`config.mk`:
```
export PLATFORM = asap7
export DESIGN_NAME = instruction_fetch_unit
export DESIGN_NICKNAME = d
export VERILOG_FILES = /design/src/rtl/instruction_fetch_unit.sv
export SDC_FILE = /design/constraint.sdc
export NUM_CORES = 1
export LEC_CHECK = 0
export BUFFER_PORTS_ARGS = -buffer_cell BUFx2_ASAP7_75t_R
export CORE_ASPECT_RATIO = 1.5
export CORE_UTILIZATION = 57
export CORNER = TC
export DETAILED_ROUTE_END_ITERATION = 8
export PLACE_DENSITY_LB_ADDON = 0.05
export SYNTH_ARGS = -nofsm -noshare
export SYNTH_HDL_FRONTEND = slang
export SYNTH_SLANG_ARGS = --single-unit
```
`constraint.sdc`:
```
# times in ps, capacitances in fF
create_clock -name clk -period 375 [get_ports clk]
set_input_delay 56.25 -clock clk [delete_from_list [all_inputs] [get_ports clk]]
set_output_delay 56.25 -clock clk [all_outputs]
set_load 1 [all_outputs]
```
`src/rtl/instruction_fetch_unit.sv`:
```
// instruction_fetch_unit
//   Initiator side of the instruction-memory read interface. Owns the PC,
//   drives a registered word address into a combinational instruction
//   memory, and buffers up to two fetched words toward decode over a
//   valid/ready handshake. Halts on an all-ones opcode and accepts
//   branch/jump redirects from execute in any state.
//
// Ports:
//   clk, rst_n          clock, asynchronous active-low reset
//   imem_addr   [31:0]  registered byte address to instruction memory
//   imem_instr  [31:0]  instruction word returned for imem_addr (same cycle)
//   redirect_valid      PC change request (sampled on rising clk)
//   redirect_pc [31:0]  redirect target; bits [1:0] ignored
//   out_valid           head of queue holds an instruction
//   out_ready           decode accepts the head this cycle
//   out_instr   [31:0]  head instruction word
//   out_pc      [31:0]  address the head was fetched from
//   out_opcode  [5:0]   out_instr[31:26]
//   out_funcode [5:0]   out_instr[5:0]
//   halted              fetch stopped on a halt word and queue drained
module instruction_fetch_unit #(
    parameter logic [31:0] RESET_PC  = 32'h0000_0000,
    parameter logic [31:0] INIT_ADDR = 32'hFFFF_FFFC,
    parameter logic [31:0] HALT_WORD = 32'hFC00_0000
) (
    input  logic        clk,
    input  logic        rst_n,
    output logic [31:0] imem_addr,
    input  logic [31:0] imem_instr,
    input  logic        redirect_valid,
    input  logic [31:0] redirect_pc,
    output logic        out_valid,
    input  logic        out_ready,
    output logic [31:0] out_instr,
    output logic [31:0] out_pc,
    output logic [5:0]  out_opcode,
    output logic [5:0]  out_funcode,
    output logic        halted
);

    typedef enum logic [1:0] {S_INIT, S_FETCH, S_HALT} state_t;

    state_t      state, state_nxt;
    logic [31:0] addr_nxt;
    logic [1:0]  count, count_nxt;
    // Two-entry FIFO kept as a shift pair: head is always slot 0.
    logic [31:0] head_pc, head_instr, tail_pc, tail_instr;
    logic [31:0] head_pc_nxt, head_instr_nxt, tail_pc_nxt, tail_instr_nxt;
    logic        pop, push, space, is_halt;
    logic        unused_ok;

    assign unused_ok = ^redirect_pc[1:0];

    assign is_halt = (imem_instr[31:26] == 6'b111111);
    assign pop     = (count != 2'd0) && out_ready;
    assign space   = (count < 2'd2) || pop;
    assign push    = (state == S_FETCH) && space && !redirect_valid;

    always_comb begin
        state_nxt      = state;
        addr_nxt       = imem_addr;
        count_nxt      = count;
        head_pc_nxt    = head_pc;
        head_instr_nxt = head_instr;
        tail_pc_nxt    = tail_pc;
        tail_instr_nxt = tail_instr;

        if (redirect_valid) begin
            state_nxt = S_FETCH;
            addr_nxt  = {redirect_pc[31:2], 2'b00};
            count_nxt = 2'd0;
        end else begin
            unique case (state)
                S_INIT: begin
                    state_nxt = S_FETCH;
                    addr_nxt  = RESET_PC;
                end
                S_FETCH: begin
                    if (push) begin
                        if (is_halt) state_nxt = S_HALT;
                        else         addr_nxt  = imem_addr + 32'd4;
                    end
                end
                default: ;
            endcase

            if (pop && push) begin
                if (count == 2'd2) begin
                    head_pc_nxt    = tail_pc;
                    head_instr_nxt = tail_instr;
                    tail_pc_nxt    = imem_addr;
                    tail_instr_nxt = imem_instr;
                end else begin
                    head_pc_nxt    = imem_addr;
                    head_instr_nxt = imem_instr;
                end
            end else if (pop) begin
                head_pc_nxt    = tail_pc;
                head_instr_nxt = tail_instr;
                count_nxt      = count - 2'd1;
            end else if (push) begin
                if (count == 2'd0) begin
                    head_pc_nxt    = imem_addr;
                    head_instr_nxt = imem_instr;
                end else begin
                    tail_pc_nxt    = imem_addr;
                    tail_instr_nxt = imem_instr;
                end
                count_nxt = count + 2'd1;
            end
        end
    end

    always_ff @(posedge clk or negedge rst_n) begin
        if (!rst_n) begin
            state      <= S_INIT;
            imem_addr  <= INIT_ADDR;
            count      <= 2'd0;
            head_pc    <= INIT_ADDR;
            head_instr <= HALT_WORD;
            tail_pc    <= INIT_ADDR;
            tail_instr <= HALT_WORD;
        end else begin
            state      <= state_nxt;
            imem_addr  <= addr_nxt;
            count      <= count_nxt;
            head_pc    <= head_pc_nxt;
            head_instr <= head_instr_nxt;
            tail_pc    <= tail_pc_nxt;
            tail_instr <= tail_instr_nxt;
        end
    end

    assign out_valid   = (count != 2'd0);
    assign out_instr   = head_instr;
    assign out_pc      = head_pc;
    assign out_opcode  = head_instr[31:26];
    assign out_funcode = head_instr[5:0];
    assign halted      = (state == S_HALT) && (count == 2'd0);

endmodule

```
=== Word level (Yosys, flattened, before mapping) ===
Cells that the tools add are included.

* Add/sub/neg operators: 3
* $lt $le $gt $ge: 1
* Equality and inequality tests: 11
* Multiplexer cells: 32
* Bitwise logic cells: 1
* Reduce and logical (&&, ||, !) cells: 20

{| class="wikitable"
|+ Operator list
! operator !! count
|-
| $mux W32 || 23
|-
| $pmux W32 S2 || 1
|-
| $add A32 B3 Y32 const B || 1
|-
| $mux W2 || 7
|-
| $reduce_bool A3 Y1 || 4
|-
| $ne A3 B3 Y1 const B || 3
|-
| $reduce_and A3 Y1 || 3
|-
| $eq A6 B6 Y1 const B || 1
|-
| $logic_and A1 B1 Y1 || 5
|-
| $reduce_and A5 Y1 || 1
|-
| $eq A2 B2 Y1 const B || 2
|-
| $logic_not A2 Y1 || 2
|-
| $ne A2 B1 Y1 const B || 2
|-
| $ne A2 B2 Y1 const B || 2
|-
| $pmux W2 S2 || 1
|-
| $reduce_bool A2 Y1 || 2
|-
| $add A2 B1 Y2 const B || 1
|-
| $eq A2 B1 Y1 const B || 1
|-
| $lt A2 B2 Y1 const B || 1
|-
| $reduce_and A2 Y1 || 1
|-
| $sub A2 B1 Y2 const B || 1
|-
| $logic_not A1 Y1 || 1
|-
| $logic_or A1 B1 Y1 || 1
|-
| $not A1 Y1 || 1
|}

* Bits in registers: 164
* Input bits: 68

=== Longest topological paths before layout ===
Gate-level depths: netlist of the first run.

* Depth in word-level cells: 9
* Mapped depth: 9

=== Worst setup path after synthesis of the first run ===
OpenSTA, ideal clock, no wires.

* Path kind: register to register
* From: register imem_addr[2]
* To: register imem_addr[29]
* Setup time: 27.5 ps
* Data arrival time: 292.5 ps
* Required time: 347.5 ps
* Setup slack: 55.0 ps
* Stages on the path, launching flop included: 7
* Buffers on the path: 1
* Period minus slack after synthesis: 320.0 ps
* Path through: DFFASRHQNx1 OR4x1 BUFx2 OR4x1 OR5x1 AO21x1 AOI22x1

* Longest elaborated chain between the ends: 5

{| class="wikitable"
|+ RTL lines
! what !! RTL line !! source
|-
| start, declared || 28 || <nowiki>output logic [31:0] imem_addr,</nowiki>
|-
| start signal, assigned || 125 || <nowiki>imem_addr <= addr_nxt;</nowiki>
|-
| $add A32 B3 Y32 || 81 || <nowiki>else addr_nxt = imem_addr + 32'd4;</nowiki>
|-
| $mux W32 || 80 || <nowiki>if (is_halt) state_nxt = S_HALT;</nowiki>
|-
| $mux W32 || 79 || <nowiki>if (push) begin</nowiki>
|-
| $pmux W32 S2 || 73 || <nowiki>unique case (state)</nowiki>
|-
| $mux W32 || 68 || <nowiki>if (redirect_valid) begin</nowiki>
|}

Every way passes these cells. The select of a mux whose other input is x is not followed.
A chain may end at the register's enable or synchronous reset.

=== Worst setup path in the final report of the first run ===
* From: register imem_addr[11]
* To: register imem_addr[19]

Same word-level chain as after synthesis.

==> metrics.yaml, run 1 <==
ys_ff_latch: 158
gr-usage-all-layers: 0.1209
crit_type: "register to register"
rsz0062_at_grt: "false"
cp_data_arrival_time_ps: 406
clockRootBuffer: "BUFx4"
worstMarginPinSlew_ps: 114.5
die_width_um: 14.09
fin_crit_sh: 0.8814
path_clk_slew_ps: 16
layout-area-overhead-vs-synth_pct: 23.29
cts_buffers: 17
cp_num_buf_inv: 0
hold_end: "imem_addr[10]$_DFFE_PN1P_"
dr_wl_m3_mm: 1.466
gp_congestion: 0.5429
num_rows: 66
htree_levels: 4
final_cell_count_no_fill: 1398
placed_cell_area_um2: 145.9
power.leakage_nw: 103.0
p_per_area_nw_per_um2: 10740
r2r_cells: 5
worstReg2RegStart: "imem_addr[11]$_DFFE_PN1P_"
first_pass_iters: 4
yosysMostFrequentCell: "DFFASRHQNx1"
wl_m2_um: 872
slew-limit-headroom: 0.6423
final_nets: 1323
synthTopCellsByArea: "DFFASRHQNx1 (48%), AO21x1 (8.2%), AOI21x1 (6.5%), INVx1 (4.7%), BUFx2 (4.5%)"
fin_crit_ps: 330.5
start_util: 0.5823
status: "completed"
ys_warn_count: 1
synth_top_area_share: 0.4793
globalRoute.totalOverflow: 0
r2r_end: "imem_addr[19]$_DFFE_PN1P_"
synth.largest_area_cell: "DFFASRHQNx1"
grt_max_degree: 43
yosysSeqAreaShare: 0.4793
fin_area_um2: 154.1
setup_viol: 0
synthCells: 907
final-seq-area_um2: 59.89
async_flop_share: 1.000
portBuffers: 171
synthFlopType: "DFFASRHQNx1"
required_ps: 451
rrSetupSlack_ps: 44
worst_setup_path_end_kind: "register"
drc: 0
clk_path_buf_depth: 2
cts_resized: 0
path_depth: 5
grt_pass1_wl_mm: 4.438
multi_input_area_um2: 52.98
timing.final.ws_setup_ps: 44.49
min_path_cells: 4
fillCellCount: 1194
num_antenna_cells: 0
clock-sinks: 158
syn_area_um2: 125.0
final_max_slew_viol_count: 0
startpoint_type: "register"
drtIter0Drc: 243
avgRoutedWirePerCell_um: 1.972
skew_ps: 6.219
dp_cells: 1325
hp-start: "redirect_pc[10]"
core_area_um2: 214.6
chipHeight_um: 20.13
max_stage_delay_ps: 81
critPathTopFamily: "simple AND/OR/NAND/NOR gates"
wl_mm: 2.757
ys_types: 31
dieArea_um2: 283.6
cts_setup_buffers: 0
top_layer_used: "M5"
yosys-top-cells-count: "DFFASRHQNx1 (158), INVx1 (135), AO21x1 (117)"
slowest_stage: "OR5x1"
grt_pass1_vias: 9001
postRouteAntennaNets: 0
vdd_drop_max_mv: 3.693
hold_viol: 0
cts_tree: "built"
place_ws_ps: 50.51
dp_hpwl_mm: 1.959
crit_chain: "OR4x2, OR5x1, OR4x1, AND4x1, AO221x2"
setup_tns_ps: 0
max_cap_violations: 0
holdWs_ps: 5.232
crit_path_max_fanout: 8
drive_above_1_share: 0.3286
syn_area_per_cell_um2: 0.1378
num_io_pins: 178
vias_per_cell: 6.815
vias: 9528
max_freq_mhz: 3026
wl_m4_um: 325
clock_latency_ps: 86
min_path_type: "primary input to register"
[placed cells by master (no fill, tap or decap), drive strengths merged, types with 5 or more instances in the layout]
master and instances:
OA211 35, AND3 32, INV 139, OAI21 6
OR2 7, BUF 276, OR4 20, AND2 38
NOR2 46, DFFASRHQN 158, OR3 11, AOI21 70
AO21 117, NAND2 43, AOI22 7, AO32 21
OA21 54, AO221 5, TIEHI 158
[cells by family after synthesis]
group / Yosys count / synth area share
other: 2 / 0.0007001
AOI/OAI and AO/OA: 321 / 0.2700
and+or+nand+nor: 210 / 0.1540
DFF: 158 / 0.4793
buffers and inverters: 216 / 0.09592
[through the flow]
step / total power [mW] / util
5_1_grt: 1.710 / 0.7179
6_report: 1.655 / 0.7179
3_3_place_gp: 1.213 / 0.6799
3_5_place_dp: 1.220 / 0.6799
4_1_cts: 1.660 / 0.7172
2_1_floorplan: 1.079 / -
[metal layers]
metal / vias up / global-route usage
M3: 664 / 0.2616
M7: - / 0
M1: 3575 / -
M5: 0 / 0.03445
M4: 102 / 0.03585
M6: 0 / 0
M2: 5187 / 0.2577
[state kept, by name (all words and copies together), names as in the netlist]
name        cells
out_instr      32
count           2
tail_instr     32
out_pc         30
imem_addr      30
state           2
tail_pc        30
[worst register-to-register path: stages, from the launching register on]
cell,delay (ps)
DFFASRHQNx1,75
OR4x2,58
OR5x1,81
OR4x1,51
AND4x1,21
AO221x2,36
[report_power, final]
group | internal, mW | total, mW | switching [mW]
Combinational | 0.264 | 0.491 | 0.227
Clock | 0.258 | 0.438 | 0.180
Sequential | 0.628 | 0.726 | 0.0982
Total | 1.15 | 1.66 | 0.506
[repair_timing]
action	4_1_cts	5_1_grt
endpoints found under the hold margin	69	2
hold buffers	41	2
setup endpoints to repair	0	0
[worst max path at each step]
| stage | startpoint | endpoint |
|---|---|---|
| after floorplan | imem_addr[2]$_DFFE_PN1P_ | imem_addr[29]$_DFFE_PN1P_ |
| after global placement | imem_addr[11]$_DFFE_PN1P_ | imem_addr[20]$_DFFE_PN1P_ |
| after detailed placement | imem_addr[11]$_DFFE_PN1P_ | imem_addr[20]$_DFFE_PN1P_ |
| after CTS | imem_addr[11]$_DFFE_PN1P_ | imem_addr[19]$_DFFE_PN1P_ |
| after global routing | imem_addr[11]$_DFFE_PN1P_ | imem_addr[19]$_DFFE_PN1P_ |
| final | imem_addr[11]$_DFFE_PN1P_ | imem_addr[19]$_DFFE_PN1P_ |
[area by class of cell]
type | count | area share
clock buffer | 26 | 0.03066
clock inverter | 4 | 0.001893
inverter | 135 | 0.03833
multi-input combinational | 531 | 0.3439
sequential | 158 | 0.3888
tap | 132 | 0.02499
tie | 162 | 0.04600
timing repair buffer | 250 | 0.1254
Note: power is estimated with default switching activity, not from simulation.
==> inputs of run 2 (changes only) <==
==> constraint.sdc (replaced) <==
# times in ps, capacitances in fF
create_clock -name clk -period 375 [get_ports clk]
set_input_delay 75 -clock clk [delete_from_list [all_inputs] [get_ports clk]]
set_output_delay 75 -clock clk [all_outputs]
set_load 1 [all_outputs]
==> run 2 against run 1 <==
Net effect:
- first-iteration DRC count up 4.5%
- via count down 0.91%
- flip-flop and latch count unchanged
- setup slack worse by 11 ps
- global-route usage down 0.14 points
- final area down 1.9%
==> metrics.yaml, run 2 (synthesis results as in run 1) <==
status: "completed"
wl_m4_um: 351  # +8.0%
gp_congestion: 0.5514  # +1.6%
hp-start: "redirect_pc[13]"
setup_viol: 0  # unchanged
drtIter0Drc: 254  # +4.5%
globalRoute.totalOverflow: 0  # unchanged
layout_common_cells: "BUFx2 (172), DFFASRHQNx1 (158), TIEHIx1 (158), INVx1 (135), AO21x1 (117)"
hold_viol: 0  # unchanged
layout_commonest_cell: "BUFx2"
avgRoutedWirePerCell_um: 2.022  # +2.5%
wl_m2_um: 859  # -1.5%
cts_buffers: 17  # unchanged
cts_hold_buf: 0  # -100%
chipHeight_um: 20.13  # unchanged
worst_setup_path_end_kind: "output port"
num_antenna_cells: 0  # unchanged
power.leakage_nw: 100.1  # -2.8%
htree_levels: 4  # unchanged
crit_type: "register to output port"
clock-sinks: 158  # unchanged
path_clk_slew_ps: 15  # about the same
fin_area_um2: 151.1  # -1.9%
critPathLaunch: "count[1]$_DFFE_PN0P_"
fin_crit_ps: 341.2  # +10.64 ps
first_pass_iters: 4  # unchanged
clockRootBuffer: "BUFx4"
final_util: 0.7040  # -0.01393
worstMarginPinSlew_ps: 142.4  # +27.97 ps
skew_ps: 5.137  # -1.081 ps
endpoint: "halted"
clk_path_buf_depth: 2  # unchanged
final_nets: 1280  # -3.3%
p_per_area_nw_per_um2: 10930  # +1.7%
required_ps: 300  # -151 ps
finalPower_mw: 1.651  # -0.28%
core_area_um2: 214.6  # unchanged
max_cap_violations: 0  # unchanged
num_io_pins: 178  # unchanged
setup_tns_ps: 0  # unchanged
worstReg2RegStart: "count[1]$_DFFE_PN0P_"
grt_pass1_vias: 8747  # -2.8%
wl_mm: 2.744  # -0.47%
dr_wl_m3_mm: 1.441  # -1.7%
clock_latency_ps: 86  # about the same
min_path_type: "primary input to register"
grt_max_degree: 65  # +51%
cp_data_arrival_time_ps: 266  # -140 ps
max_freq_mhz: 2931  # -3.1%
dp_hpwl_mm: 1.943  # -0.79%
gr-usage-all-layers: 0.1194  # -0.001437
postRouteAntennaNets: 0  # unchanged
rrSetupSlack_ps: 45  # about the same
drive_above_1_share: 0.3061  # -0.02247
vias: 9441  # -0.91%
dieArea_um2: 283.6  # unchanged
placed_cell_area_um2: 146.0  # about the same
startpoint_type: "register"
die_width_um: 14.09  # unchanged
holdWs_ps: 9.930  # +4.698 ps
cts_tree: "built"
crit_path_max_fanout: 7  # -1
final_max_slew_viol_count: 0  # unchanged
r2r_cells: 6  # +1
grt_pass1_wl_mm: 4.354  # -1.9%
vias_per_cell: 6.957  # +2.1%
fin_crit_sh: 0.9097  # +0.02837
cts_setup_buffers: 0  # unchanged
r2r_end: "out_instr[27]$_DFFE_PN1P_"
slew-limit-headroom: 0.5549  # -0.08742
vdd_drop_max_mv: 2.883  # -22%
drc: 0  # unchanged
start_util: 0.5823  # unchanged
portBuffers: 171  # unchanged
num_rows: 66  # unchanged
cts_resized: 0  # unchanged
layout-area-overhead-vs-synth_pct: 20.90
rsz0062_at_grt: "false"
[run 2: cell count changes in the layout (fill, tap and decap cells not counted), sizes merged]
cell / delta
BUF: -45
INV: +4
[run 2: worst max-delay path: stages, from the launching register on]
cell         delay [ps]
DFFASRHQNx1          85
NAND2x1              50
NOR2x1               21
BUFx2                24
[run 2: routing by layer]
metal	vias to the layer above	track usage	share of wire
M7	-	0	0
M6	0	0	0
M5	0	0.03345	0.034
M4	105	0.03670	0.13
M3	718	0.2562	0.53
M2	5127	0.2567	0.31
M1	3491	-	-
[run 2: where the power goes]
part	total (mW)	leakage (nW)	switching, mW	internal, mW
Clock	0.440	7.26	0.189	0.251
Sequential	0.725	28.6	0.0972	0.628
Combinational	0.485	64.3	0.227	0.258
[run 2: through the flow]
stage	setup slack [ps]	std cells
5_1_grt	20.75	1357
2_1_floorplan	55.01	1067
4_1_cts	30.95	1357
3_5_place_dp	34.13	1325
6_report	33.85	1357
3_3_place_gp	35.67	1325
[run 2: worst min-delay path by stage]
stage               slack [ps]  depth (start not counted)                    endpoint
floorplan                   48                          0   imem_addr[10]$_DFFE_PN1P_
global placement            58                          1    out_instr[0]$_DFFE_PN0P_
detailed placement          58                          1   out_instr[19]$_DFFE_PN0P_
CTS                          8                          3   imem_addr[13]$_DFFE_PN1P_
global route                 5                          2  tail_instr[25]$_DFFE_PN0P_
finish                      10                          3   imem_addr[13]$_DFFE_PN1P_
[run 2: area by class of cell]
class                   count  area [um2]
tie cells                 162       7.086
clock buffers              24       4.476
inverters                 135       5.905
multi-input cells         531       52.98
well taps                 132       3.849
clock inverters             8      0.6269
flip-flops and latches    158       59.89
fillers                  1228       63.53
repair buffers            207       16.24
==> inputs of run 3 (changes only) <==
--- a/config.mk
+++ b/config.mk
@@ -11,6 +11,7 @@
 export CORNER = TC
 export DETAILED_ROUTE_END_ITERATION = 8
 export PLACE_DENSITY_LB_ADDON = 0.05
+export REMOVE_ABC_BUFFERS = 1
 export SYNTH_ARGS = -nofsm -noshare
 export SYNTH_HDL_FRONTEND = slang
 export SYNTH_SLANG_ARGS = --single-unit
==> run 3 against run 2 <==
Net effect:
- combinational power barely moved
- critical path type is now register to register
- flip-flop and latch count unchanged
- global-route usage is 0.13 points lower
==> metrics.yaml, run 3 (synthesis results as in run 1) <==
status: "completed"
drtIter0Drc: 199  # -22%
layout_commonest_cell: "BUFx2"
fin_crit_sh: 0.9390  # +0.02928
p_per_area_nw_per_um2: 10830  # -0.87%
startpoint_type: "register"
path_clk_slew_ps: 16  # about the same
clock_latency_ps: 87  # about the same
grt_max_degree: 57  # -12%
vdd_drop_max_mv: 3.146  # +9.1%
power.leakage_nw: 101.2  # +1.1%
p_int_mw: 1.128  # -0.81%
cts_tree: "built"
min_path_type: "primary input to register"
rsz0062_at_grt: "false"
num_antenna_cells: 0  # unchanged
num_io_pins: 178  # unchanged
layout_common_cells: "BUFx2 (171), DFFASRHQNx1 (158), TIEHIx1 (158), INVx1 (135), AO21x1 (117)"
max_freq_mhz: 2840  # -3.1%
crit_path_max_fanout: 50  # +43
p_sw_uw: 512.9  # about the same
gp_congestion: 0.5623  # +2.0%
setup_tns_ps: 0  # unchanged
postRouteAntennaNets: 0  # unchanged
drive_above_1_share: 0.3084  # +0.002258
drc: 0  # unchanged
worst_setup_path_end_kind: "register"
clock-sinks: 158  # unchanged
slew-limit-headroom: 0.4373  # -0.1176
fillCellCount: 1214  # -1.1%
final_nets: 1286  # +0.47%
dr_wl_m3_mm: 1.404  # -2.6%
clockRootBuffer: "BUFx4"
portBuffers: 171  # unchanged
sw_frac_of_total: 0.3125  # +0.001594
fin_area_um2: 151.5  # +0.29%
wl_mm: 2.720  # -0.87%
crit_type: "register to register"
num_rows: 66  # unchanged
multi_input_area_um2: 52.98  # unchanged
grt_pass1_wl_mm: 4.301  # -1.2%
cts_hold_buf: 0  # unchanged
max_cap_violations: 0  # unchanged
dieArea_um2: 283.6  # unchanged
start_util: 0.5823  # unchanged
cts_resized: 0  # unchanged
final_cell_count_no_fill: 1361  # +0.29%
worstMarginPinSlew_ps: 180.1  # +37.63 ps
htree_levels: 4  # unchanged
clk_path_buf_depth: 2  # unchanged
hold_viol: 0  # unchanged
pwr-share-clk: 0.263  # -0.004
layout-area-overhead-vs-synth_pct: 21.25
fin_crit_ps: 352.1  # +10.98 ps
gr-usage-all-layers: 0.1182  # -0.001251
vias_per_cell: 6.937  # -0.29%
die_width_um: 14.09  # unchanged
wl_m4_um: 327  # -6.8%
wl_m2_um: 879  # +2.3%
required_ps: 440  # +140 ps
final_max_slew_viol_count: 0  # unchanged
core_area_um2: 214.6  # unchanged
grt_pass1_vias: 8638  # -1.2%
avgRoutedWirePerCell_um: 1.999  # -1.2%
skew_ps: 6.753  # +1.615 ps
placed_cell_area_um2: 146.6  # +0.44%
cts_setup_buffers: 0  # unchanged
vias: 9441  # unchanged
dp_hpwl_mm: 1.936  # -0.37%
dp_cells: 1331  # +0.45%
power_frac_comb: 0.296  # +0.002
seq_power_share: 0.442  # +0.003
cts_buffers: 17  # unchanged
setup_viol: 0  # unchanged
chipHeight_um: 20.13  # unchanged
cp_data_arrival_time_ps: 417  # +151 ps
final-seq-area_um2: 59.89  # unchanged
globalRoute.totalOverflow: 0  # unchanged
first_pass_iters: 4  # unchanged
-- run 3: final timing paths --
check / start / slack [ps] / cells after the start / endpoint
min in group asynchronous: rst_n / 13 / 1 / tail_instr[5]$_DFFE_PN0P_
worst max-delay path: state[0]$_DFFE_PN0P_ / 23 / 7 / tail_pc[12]$_DFFE_PN1P_
worst max register to register: state[0]$_DFFE_PN0P_ / 23 / 7 / tail_pc[12]$_DFFE_PN1P_
worst min register to register: out_instr[3]$_DFFE_PN0P_ / 57 / 1 / out_instr[3]$_DFFE_PN0P_
worst min-delay path: redirect_pc[13] / 11 / 3 / imem_addr[13]$_DFFE_PN1P_
max in group asynchronous: rst_n / 241 / 2 / tail_instr[31]$_DFFE_PN1P_
-- run 3: through the flow --
step | worst slack (ps) | power, mW | util | hold WS [ps]
2_1_floorplan | -192.9 | 1.057 | - | 48.33
3_3_place_gp | 16.18 | 1.214 | 0.6832 | 57.70
3_5_place_dp | 16.24 | 1.220 | 0.6832 | 58.20
4_1_cts | 39.83 | 1.646 | 0.7060 | 8.301
5_1_grt | 11.91 | 1.695 | 0.7060 | 4.340
6_report | 22.87 | 1.641 | 0.7060 | 10.63
-- run 3: cell type report --
class / count / share of cell area
Tap cell: 132 / 0.02541
Inverter: 135 / 0.03898
Sequential cell: 158 / 0.3953
Clock inverter: 8 / 0.004427
Tie cell: 162 / 0.04677
Multi-Input combinational cell: 531 / 0.3497
Clock buffer: 22 / 0.02791
Timing Repair Buffer: 213 / 0.1114
-- run 3: power by group through the flow --
stage	Combinational [mW]	Clock, mW	Sequential (mW)
global route	0.512	0.450	0.733
floorplan	0.333	0	0.724
global placement	0.482	0	0.732
detailed placement	0.485	0	0.735
finish	0.485	0.431	0.725
CTS	0.487	0.434	0.725
-- run 3: critical path, cell delays in order (launching register included) --
cell and delay, ps:
DFFASRHQNx1 83, INVx1 17, AND3x1 50, BUFx3 40
OAI21x1 20, BUFx6f 33, NAND2x1 28, OA21x2 25
-- run 3: metal layers --
metal  part of all wire  global-route usage  vias to the layer above
M7                    0                   0                        -
M3                 0.52              0.2445                      701
M6                    0                   0                        0
M2                 0.32              0.2634                     5121
M1                    -                   -                     3501
M4                 0.12             0.03557                      118
M5                0.040             0.03674                        0
